**config.mk**
```make
export PLATFORM = asap7
export DESIGN_NAME = toy_icache_refill_rd
export DESIGN_NICKNAME = d
export VERILOG_FILES = /design/src/rtl/toy_icache_refill_rd.sv
export SDC_FILE = /design/constraint.sdc
export NUM_CORES = 1
export LEC_CHECK = 0
export BUFFER_PORTS_ARGS = -buffer_cell BUFx2_ASAP7_75t_R
export CORE_ASPECT_RATIO = 1.4
export CORE_UTILIZATION = 54
export CORNER = BC
export CTS_CLUSTER_DIAMETER = 10
export CTS_CLUSTER_SIZE = 40
export DETAILED_ROUTE_END_ITERATION = 10
export PLACE_DENSITY = 0.8
export SETUP_SLACK_MARGIN = 10.0
export SYNTH_ARGS = -nofsm -noshare
export SYNTH_HDL_FRONTEND = slang
export SYNTH_SLANG_ARGS = --single-unit
```
**constraint.sdc**
```tcl
# times in ps, capacitances in fF
create_clock -name clk -period 205 [get_ports clk]
set_input_delay 41 -clock clk [delete_from_list [all_inputs] [get_ports clk]]
set_output_delay 41 -clock clk [all_outputs]
set_load 0.5 [all_outputs]
```
**src/rtl/toy_icache_refill_rd.sv**
```systemverilog
// Line-refill read sequencer: accepts one line request, streams LINE_WORDS word reads
// from the word-wide memory model, assembles the line and returns it on a valid/ready channel.
module toy_icache_refill_rd #(
  parameter int ADDR_WIDTH = 32,
  parameter int DATA_WIDTH = 32,
  parameter int LINE_WORDS = 8,
  parameter int ID_WIDTH   = 4
) (
  input  logic                             clk,
  input  logic                             rst_n,
  input  logic                             req_vld_i,
  output logic                             req_rdy_o,
  input  logic [ADDR_WIDTH-1:0]            req_addr_i,
  input  logic [ID_WIDTH-1:0]              req_id_i,
  output logic                             resp_vld_o,
  input  logic                             resp_rdy_i,
  output logic [ID_WIDTH-1:0]              resp_id_o,
  output logic [ADDR_WIDTH-1:0]            resp_addr_o,
  output logic [LINE_WORDS*DATA_WIDTH-1:0] resp_data_o,
  output logic                             mem_en_o,
  output logic [ADDR_WIDTH-1:0]            mem_addr_o,
  output logic                             mem_wr_en_o,
  output logic [DATA_WIDTH-1:0]            mem_wr_data_o,
  input  logic [DATA_WIDTH-1:0]            mem_rd_data_i
);

  // state | meaning
  // IDLE  | waiting for a line request (req_rdy high)
  // ISSUE | one word read per cycle, iss_cnt 0..LINE_WORDS-1
  // DRAIN | last read in flight, final word captured here
  // RESP  | assembled line presented until resp_rdy
  localparam int CW = $clog2(LINE_WORDS);
  localparam logic [CW-1:0] LAST = CW'(LINE_WORDS - 1);

  localparam logic [1:0] S_IDLE  = 2'd0;
  localparam logic [1:0] S_ISSUE = 2'd1;
  localparam logic [1:0] S_DRAIN = 2'd2;
  localparam logic [1:0] S_RESP  = 2'd3;

  logic [1:0]                       state_q, state_d;
  logic [CW-1:0]                    iss_cnt_q, cap_cnt_q;
  logic                             rd_pend_q;
  logic [ADDR_WIDTH-1:0]            base_q;
  logic [ID_WIDTH-1:0]              id_q;
  logic [LINE_WORDS*DATA_WIDTH-1:0] line_q;
  logic                             accept;

  assign req_rdy_o     = (state_q == S_IDLE);
  assign accept        = req_vld_i && req_rdy_o;
  assign resp_vld_o    = (state_q == S_RESP);
  assign resp_id_o     = id_q;
  assign resp_addr_o   = base_q;
  assign resp_data_o   = line_q;
  assign mem_en_o      = (state_q == S_ISSUE);
  // Beat index only fills the zeroed low bits, so it can never carry into the base.
  assign mem_addr_o    = base_q | {{(ADDR_WIDTH-CW){1'b0}}, iss_cnt_q};
  assign mem_wr_en_o   = 1'b0;
  assign mem_wr_data_o = '0;

  always_comb begin
    state_d = state_q;
    case (state_q)
      S_IDLE:  if (req_vld_i) state_d = S_ISSUE;
      S_ISSUE: if (iss_cnt_q == LAST) state_d = S_DRAIN;
      S_DRAIN: if (rd_pend_q && (cap_cnt_q == LAST)) state_d = S_RESP;
      S_RESP:  if (resp_rdy_i) state_d = S_IDLE;
      default: state_d = S_IDLE;
    endcase
  end

  always_ff @(posedge clk or negedge rst_n) begin
    if (!rst_n) begin
      state_q   <= S_IDLE;
      iss_cnt_q <= '0;
      cap_cnt_q <= '0;
      rd_pend_q <= 1'b0;
      base_q    <= '0;
      id_q      <= '0;
      line_q    <= '0;
    end else begin
      state_q   <= state_d;
      // Memory returns data one cycle after the read is issued.
      rd_pend_q <= (state_q == S_ISSUE);
      if (accept) begin
        base_q    <= {req_addr_i[ADDR_WIDTH-1:CW], {CW{1'b0}}};
        id_q      <= req_id_i;
        line_q    <= '0;
        iss_cnt_q <= '0;
        cap_cnt_q <= '0;
      end else begin
        if (state_q == S_ISSUE) iss_cnt_q <= iss_cnt_q + 1'b1;
        if (rd_pend_q) begin
          cap_cnt_q <= cap_cnt_q + 1'b1;
          for (int k = 0; k < LINE_WORDS; k++) begin
            if (cap_cnt_q == CW'(k)) line_q[k*DATA_WIDTH +: DATA_WIDTH] <= mem_rd_data_i;
          end
        end
      end
    end
  end

endmodule
```
==> flow_summary.toml, run 1 <==
[synthesis]
yosys_warnings = 1
ys_seq_area_frac = 0.544
synthArstFlopShare = 1.00
syn-cell-area_sq_um = 208
ys_types = 26
syn_inst = 1423
ys_ff_latch = 298
ys.flop_type = "DFFASRHQNx1"
syn_area_per_cell_sq_um = 0.146

[place]
gp_congestion = 0.589
place_ws_ps = 11.3
place_inst = 2182
io_buffer_count = 392
post-dp-hpwl_microns = 4080

[clock_network]
cts_root_buf = "BUFx8"
cts.sinks = 298
clk_latency_ps = 61
htreeDepth = 1
clk_pin_slew_ps = 24
clockBufferDepth = 3
cts_tree = "built"
cts_buffers = 11

[run]
maxCapViolations = 0

[sta]
drv_slew = 0
post-route-min-period_ps = 217
setup_slack_ps = -11.7
rsz0062_at_grt = "yes"
setup_violations = 3
relSlewSlack = 0.631
finClkSkew_ps = 4.95
worst_pin_slew_ps = 118
max_freq_mhz = 4610
timing.final.crit_share = 1.06
hold_viol = 0

[grt]
track_usage = 0.143
grt_overflow_total = 0
grt_pass1_vias = 15119
grt_max_degree = 70
grt_pass1_wl_microns = 8550

[final_layout]
final_nets = 2146
finalNonFillerCells = 2246
diodes = 0
n_fill_cell = 1971
syn_to_final_growth_pct = 23.0
drive_above_1_share = 0.403
utilization = 0.673

[power]
peakVddDrop_mv = 12.9
p_per_area_nw_per_um2 = 9880
p_leak_nw = 139

[routing]
ant_nets = 0
avgRoutedWirePerCell_microns = 2.58
drc_errors = 0
wl_microns = 5790
vias = 16888
via_per_inst = 7.52
drtPass1Iterations = 4
drtIter0Drc = 522

[setup_path]
worstPathArrival_ps = 176
slowest_stage = "DFFASRHQNx1"
startpoint_type = "flop"
cp_top_family = "flip-flops"
crit_chain = "BUFx3, INVx2, AND2x4, BUFx6f"
cp-end-kind = "output pin"
critPathBufInv = 3
cp_max_fo = 3
worst-setup-path-type = "reg2out"
crit_required_ps = 164
critical-path-max-stage-delay_ps = 55

[die]
core-area_sq_um = 379
dieWidth_microns = 18.6
ioPinCount = 432
die_h_microns = 25.2
rows = 85
die-area_sq_um = 468
initial_core_util = 0.548

[hold_path]
hp-class = "in2reg"

[status]
status = "finished, violations left"
violations = "negative setup slack"
==> metal layers <==
layer	vias up	routed length (microns)	global-route usage	part of all wire
M7	-	0	0	0
M6	0	0	0	0
M5	2	211	0.0312	0.036
M4	220	1050	0.0662	0.18
M3	1840	2890	0.300	0.50
M2	9067	1640	0.306	0.28
M1	5759	-	-	-
==> synth_stat cells (2+ instances only) <==
cell | number | area share
AND2x2 | 36 | 0.015
AND3x1 | 5 | 0.0021
AND4x1 | 4 | 0.0020
AO21x1 | 67 | 0.028
BUFx2 | 177 | 0.062
BUFx3 | 20 | 0.0084
BUFx6f | 9 | 0.0063
DFFASRHQNx1 | 298 | 0.54
INVx1 | 297 | 0.063
INVx2 | 2 | 0.00056
NAND2x1 | 35 | 0.015
NOR2x1 | 3 | 0.0013
OA211x2 | 259 | 0.15
OR2x2 | 4 | 0.0017
OR3x1 | 36 | 0.015
OR4x1 | 98 | 0.048
OR5x1 | 64 | 0.036
==> cell usage in the layout, fill, tap and decap left out, drive strengths merged, types with 35 or more instances in the layout <==
cell type	instances
BUF	524
INV	301
DFFASRHQN	298
TIEHI	298
OA211	259
OR4	98
AO21	67
OR5	64
OR3	36
TIELO	36
AND2	36
NAND2	35
==> cell families after synthesis <==
family / share of synthesized area
buffers and inverters: 0.140
AOI/OAI and AO/OA: 0.176
DFF: 0.544
and+or+nand+nor: 0.139
other: 0.000421
xor gates and xnor gates: 0.000772
==> final timing paths <==
path	start	endpoint	slack (ps)	cells past startpoint
min in group asynchronous	rst_n	resp_data_o[91]	15	4
setup / recovery	state_q[0]	mem_en_o	-12	4
setup reg to reg	cap_cnt_q[1]	resp_data_o[86]	8	4
hold reg to reg	resp_id_o[3]	resp_id_o[3]	49	2
max in group asynchronous	rst_n	resp_data_o[93]	127	5
hold / removal	mem_rd_data_i[16]	resp_data_o[112]	4	2
==> worst reg2reg max path: stages, from the launching register on <==
cell and delay [ps]:
DFFASRHQNx1 46, BUFx3 20, BUFx3 26, OR5x1 74, OA211x2 27
==> stage by stage <==
stage	hold slack [ps]	area, sq um	TNS, ps	power, mW
2_1_floorplan	24.1	222	0	1.28
5_1_grt	3.57	255	-41.3	2.58
6_report	4.33	255	-25.5	2.52
4_1_cts	0.0109	254	-28.4	2.51
3_5_place_dp	39.7	247	0	1.38
3_3_place_gp	42.5	247	0	1.38
==> timing repair <==
item	CTS	global route
endpoints found under the hold margin	60	8
setup endpoints to repair	3	90
hold buffers	30	8
pin swaps	1	0
resized for setup	8	8
setup buffers	5	6
==> cell type report <==
class,count,area [sq um],area share
Tie cell,334,14.6,0.0572
Multi-Input combinational cell,618,65.8,0.258
Inverter,299,13.1,0.0514
Sequential cell,298,113,0.442
Clock buffer,12,3.32,0.0130
Tap cell,170,4.96,0.0194
Timing Repair Buffer,512,40.0,0.157
Clock inverter,3,0.510,0.00200
==> where the power goes <==
part           internal (mW)  switching (mW)  leakage, nW
Combinational         0.0421           0.148          106
Clock                  0.473           0.689         3.52
Sequential              1.17               0         29.6
==> registers in the layout (all words and copies together), names as in the netlist <==
| name | cells |
|---|---|
| resp_data_o | 256 |
| resp_addr_o | 29 |
| resp_id_o | 4 |
| cap_cnt_q | 3 |
| iss_cnt_q | 3 |
| state_q | 2 |
| rd_pend_q | 1 |
Note: power is estimated with default switching activity, not from simulation.
==> run 2, diff against run 1 <==
--- a/config.mk
+++ b/config.mk
@@ -14,6 +14,7 @@
 export DETAILED_ROUTE_END_ITERATION = 10
 export PLACE_DENSITY = 0.8
 export SETUP_SLACK_MARGIN = 10.0
+export SLEW_MARGIN = 10
 export SYNTH_ARGS = -nofsm -noshare
 export SYNTH_HDL_FRONTEND = slang
 export SYNTH_SLANG_ARGS = --single-unit
==> constraint.sdc (replaced) <==
# times in ps, capacitances in fF
create_clock -name clk -period 210 [get_ports clk]
set_input_delay 42 -clock clk [delete_from_list [all_inputs] [get_ports clk]]
set_output_delay 42 -clock clk [all_outputs]
set_load 0.5 [all_outputs]
==> flow_summary.toml, run 2 (same netlist as run 1, synthesis figures left out) <==
[status]
status = "finished clean"

[routing]
route.m4.wl_microns = 1030
ant_nets = 0
drtIter0Drc = 562
drc_errors = 0
wl_m3_microns = 2880
drtPass1Iterations = 4
wl_microns = 5750
via_per_inst = 7.56
vias = 16956
avgRoutedWirePerCell_microns = 2.56
m2_length_microns = 1650

[setup_path]
worstSetupEndpoint = "req_rdy_o"
cp_max_fo = 3
crit_required_ps = 168
startpoint_type = "flop"
r2r_cells = 5
r2r_slack_ps = 10
r2r_start = "rd_pend_q"
cp-end-kind = "output pin"
r2r_end = "resp_data_o[229]"
worstSetupStartpoint = "state_q[0]"
worstPathArrival_ps = 165
worst-setup-path-type = "reg2out"

[final_layout]
layout_commonest_cell = "BUFx2"
multi_input_area_sq_um = 65.9
syn_to_final_growth_pct = 23.0
drive_above_1_share = 0.402
n_fill_cell = 1907
final_nets = 2143
final_cell_mix = "BUFx2, DFFASRHQNx1, TIEHIx1"
seq_area_sq_um = 113
diodes = 0
largest_reg_flops = 256
utilization = 0.674

[clock_network]
cts.sinks = 298
clk_latency_ps = 63
cts_buffers = 11
htreeDepth = 1
cts_root_buf = "BUFx8"
clockBufferDepth = 3
cts_tree = "built"
clk_pin_slew_ps = 20

[sta]
setup_slack_ps = 3.13
post-route-min-period_ps = 207
drv_slew = 0
timing.final.crit_share = 0.985
hold_ws_ps = 4.10
relSlewSlack = 0.609
rsz0062_at_grt = "yes"
setup_violations = 0
finClkSkew_ps = 6.72
hold_viol = 0
max_freq_mhz = 4830
worst_pin_slew_ps = 125

[die]
die-area_sq_um = 468
core-area_sq_um = 379
rows = 85
initial_core_util = 0.548
ioPinCount = 432
dieWidth_microns = 18.6
die_h_microns = 25.2

[run]
maxCapViolations = 0

[power]
peakVddDrop_mv = 12.0
power.total_mw = 2.43
p_leak_nw = 139
p_per_area_nw_per_um2 = 9520

[grt]
grt_pass1_vias = 15117
grt_overflow_total = 0
track_usage = 0.143
grt_pass1_wl_microns = 8590
grt_max_degree = 53

[place]
post-dp-hpwl_microns = 4100
io_buffer_count = 392
gp_congestion = 0.588
place_ws_ps = 11.4

[hold_path]
hp-class = "in2async"
-- run 2: how the worst min path moves through the flow --
stage,to,start
final,resp_data_o[59],rst_n
after global routing,resp_data_o[59],rst_n
after CTS,resp_addr_o[18],req_addr_i[18]
after detailed placement,resp_addr_o[9],rst_n
after global placement,resp_addr_o[8],rst_n
after floorplan,cap_cnt_q[0],rst_n
-- run 2: through the flow --
stage / instances / cell area [sq um] / TNS (ps)
finish: 2242 / 255 / 0
global route: 2242 / 255 / -0.387
CTS: 2226 / 254 / 0
detailed placement: 2180 / 247 / 0
global placement: 2180 / 247 / 0
floorplan: 1755 / 222 / 0
-- run 2: layer usage --
| layer | global-route usage | up-vias | part of all wire |
|---|---|---|---|
| M6 | 0.00136 | 0 | 0.00087 |
| M2 | 0.309 | 9082 | 0.29 |
| M4 | 0.0651 | 204 | 0.18 |
| M1 | - | 5752 | - |
| M5 | 0.0274 | 2 | 0.031 |
| M3 | 0.299 | 1916 | 0.50 |
| M7 | 0 | - | 0 |
-- run 2: layout make-up --
cell class | instances | area share
well taps | 170 | 0.0194
inverters | 299 | 0.0514
multi-input cells | 618 | 0.258
clock buffers | 11 | 0.0121
tie cells | 334 | 0.0572
flip-flops and latches | 298 | 0.442
repair buffers | 509 | 0.158
clock inverters | 3 | 0.00211
-- run 2: power breakdown --
group          switching [mW]  total [mW]  internal [mW]
clock network           0.673        1.10          0.431
registers                   0        1.14           1.14
logic                   0.144       0.185         0.0414
-- run 2: repair_timing --
item,in CTS,in global routing
gates resized for setup,7,8
hold buffers,27,8
setup buffers,5,8
setup endpoints to repair,22,62
pin swaps,0,2
hold endpoints to repair,77,8
-- run 2: worst max-delay path, cell delays in order (launching register included) --
cell         delay [ps]
DFFASRHQNx1          46
BUFx3                19
BUFx6f               14
AND2x4               13
BUFx6f               11
==> run 3, diff against run 2 <==
--- a/config.mk
+++ b/config.mk
@@ -6,13 +6,15 @@
 export NUM_CORES = 1
 export LEC_CHECK = 0
 export BUFFER_PORTS_ARGS = -buffer_cell BUFx2_ASAP7_75t_R
+export CELL_PAD_IN_SITES_DETAIL_PLACEMENT = 1
+export CELL_PAD_IN_SITES_GLOBAL_PLACEMENT = 1
 export CORE_ASPECT_RATIO = 1.4
-export CORE_UTILIZATION = 54
+export CORE_MARGIN = 1.2
+export CORE_UTILIZATION = 43
 export CORNER = BC
-export CTS_CLUSTER_DIAMETER = 10
 export CTS_CLUSTER_SIZE = 40
 export DETAILED_ROUTE_END_ITERATION = 10
-export PLACE_DENSITY = 0.8
+export PLACE_DENSITY = 0.81
 export SETUP_SLACK_MARGIN = 10.0
 export SLEW_MARGIN = 10
 export SYNTH_ARGS = -nofsm -noshare
==> flow_summary.toml, run 3 (same netlist as run 1, synthesis figures left out) <==
[setup_path]
r2r_start = "cap_cnt_q[0]"
crit_chain = "BUFx3, BUFx6f, AND2x4, BUFx6f"
cp_max_fo = 4
worstPathArrival_ps = 166
r2r_end = "resp_data_o[245]"
startpoint_type = "flop"
crit_required_ps = 168
crit_top_cell = "BUFx6f"
slowest_stage = "DFFASRHQNx1"
critical-path-max-stage-delay_ps = 44
cp-end-kind = "output pin"
worst-setup-path-type = "reg2out"
r2r_cells = 5
r2r_slack_ps = 6

[power]
p_leak_nw = 147
power.total_mw = 2.97
comb_power_share = 0.064
p_sw_mw = 0.932
peakVddDrop_mv = 5.85
pwr-share-clk = 0.549
p_per_area_nw_per_um2 = 11400
pwr-share-seq = 0.387
switching_share = 0.314
internal_power_mw = 2.04

[grt]
grt_pass1_vias = 15899
grt_overflow_total = 0
grt_pass1_wl_microns = 9760
track_usage = 0.131
grt_max_degree = 69

[routing]
wl_m3_microns = 3380
avgRoutedWirePerCell_microns = 2.92
via_per_inst = 7.49
drtPass1Iterations = 4
route.m4.wl_microns = 966
vias = 17173
m2_length_microns = 2100
ant_nets = 0
drc_errors = 0
drtIter0Drc = 403
wl_microns = 6690

[sta]
drv_slew = 0
max_freq_mhz = 4800
timing.final.crit_share = 0.992
setup_violations = 0
rsz0062_at_grt = "yes"
setup_slack_ps = 1.59
worst_pin_slew_ps = 153
post-route-min-period_ps = 208
finClkSkew_ps = 7.55
hold_viol = 0
relSlewSlack = 0.523

[clock_network]
clk_pin_slew_ps = 14
htreeDepth = 1
clockBufferDepth = 3
clk_latency_ps = 68
cts_buffers = 16
cts_tree = "built"
cts_root_buf = "BUFx8"
cts.sinks = 298

[final_layout]
utilization = 0.550
diodes = 0
layout_commonest_cell = "BUFx2"
syn_to_final_growth_pct = 25.9
seq_area_sq_um = 113
n_fill_cell = 3361
multi_input_area_sq_um = 66.1
final_nets = 2164
final_cell_mix = "BUFx2, DFFASRHQNx1, TIEHIx1"
largest_reg_flops = 256
drive_above_1_share = 0.413

[hold_path]
min_path_cells = 2
min_to = "resp_data_o[235]"
hp-class = "in2reg"
hp-start = "mem_rd_data_i[11]"

[die]
dieWidth_microns = 21.0
ioPinCount = 432
initial_core_util = 0.437
die-area_sq_um = 596
rows = 95
core-area_sq_um = 475
die_h_microns = 28.4

[place]
place_ws_ps = 13.0
io_buffer_count = 392
gp_congestion = 0.567
post-dp-hpwl_microns = 4610

[status]
status = "finished clean"

[run]
maxCapViolations = 0
run 3: cell count changes in the layout (fill, tap and decap cells not counted), sizes merged:
cell,delta
CKINVDC,-1
INV,+4
BUF,+27
run 3: power groups by stage:
stage | Clock (mW) | Combinational (mW) | Sequential [mW]
after floorplan | 0 | 0.0666 | 1.18
after global placement | 0 | 0.168 | 1.18
after detailed placement | 0 | 0.169 | 1.18
after CTS | 1.63 | 0.184 | 1.15
after global routing | 1.70 | 0.202 | 1.15
final | 1.63 | 0.190 | 1.15
run 3: worst max-delay path by stage:
stage / from / end / slack, ps / depth (start not counted)
after detailed placement: cap_cnt_q[2] / resp_data_o[165] / 13 / 5
after floorplan: rd_pend_q / resp_data_o[10] / 40 / 5
after global routing: state_q[0] / req_rdy_o / -6 / 4
after global placement: cap_cnt_q[2] / resp_data_o[161] / 16 / 5
final: state_q[0] / req_rdy_o / 2 / 4
after CTS: state_q[0] / req_rdy_o / -14 / 4
run 3: final cells by class:
cell class / instances / share of cell area
clock buffer: 22 / 0.0234
clock inverter: 6 / 0.00234
inverter: 299 / 0.0504
multi-input combinational: 618 / 0.253
sequential: 298 / 0.432
tap: 190 / 0.0212
tie: 334 / 0.0559
timing repair buffer: 525 / 0.162
run 3: worst max-delay path, delay by kind of cell, from the launching register on:
kind,cells,cell delay (ps)
flip-flops,1,44
buffers and inverters,3,43
AND/OR/NAND/NOR,1,13
run 3: per-layer routing:
layer  GRT usage  share of wire
M2         0.273           0.31
M3         0.281           0.50
M4        0.0575           0.14
M5        0.0277          0.036
M6             0              0
M7             0              0
run 3: stage by stage:
step | area [sq um] | hold slack [ps] | std cells | TNS (ps)
after detailed placement | 248 | 47.2 | 2203 | 0
after floorplan | 222 | 25.1 | 1755 | 0
after global routing | 262 | 0.995 | 2292 | -11.7
final | 262 | 6.28 | 2292 | 0
after CTS | 259 | 0.584 | 2273 | -35.8
after global placement | 248 | 47.8 | 2203 | 0
run 3: repair_timing:
item                       CTS  global route
hold endpoints to repair    71             1
setup endpoints to repair   23           116
hold buffers                36             1
setup buffers                6            16
gates resized for setup     10            29
pin swaps                    0            11
cloned                       0             2
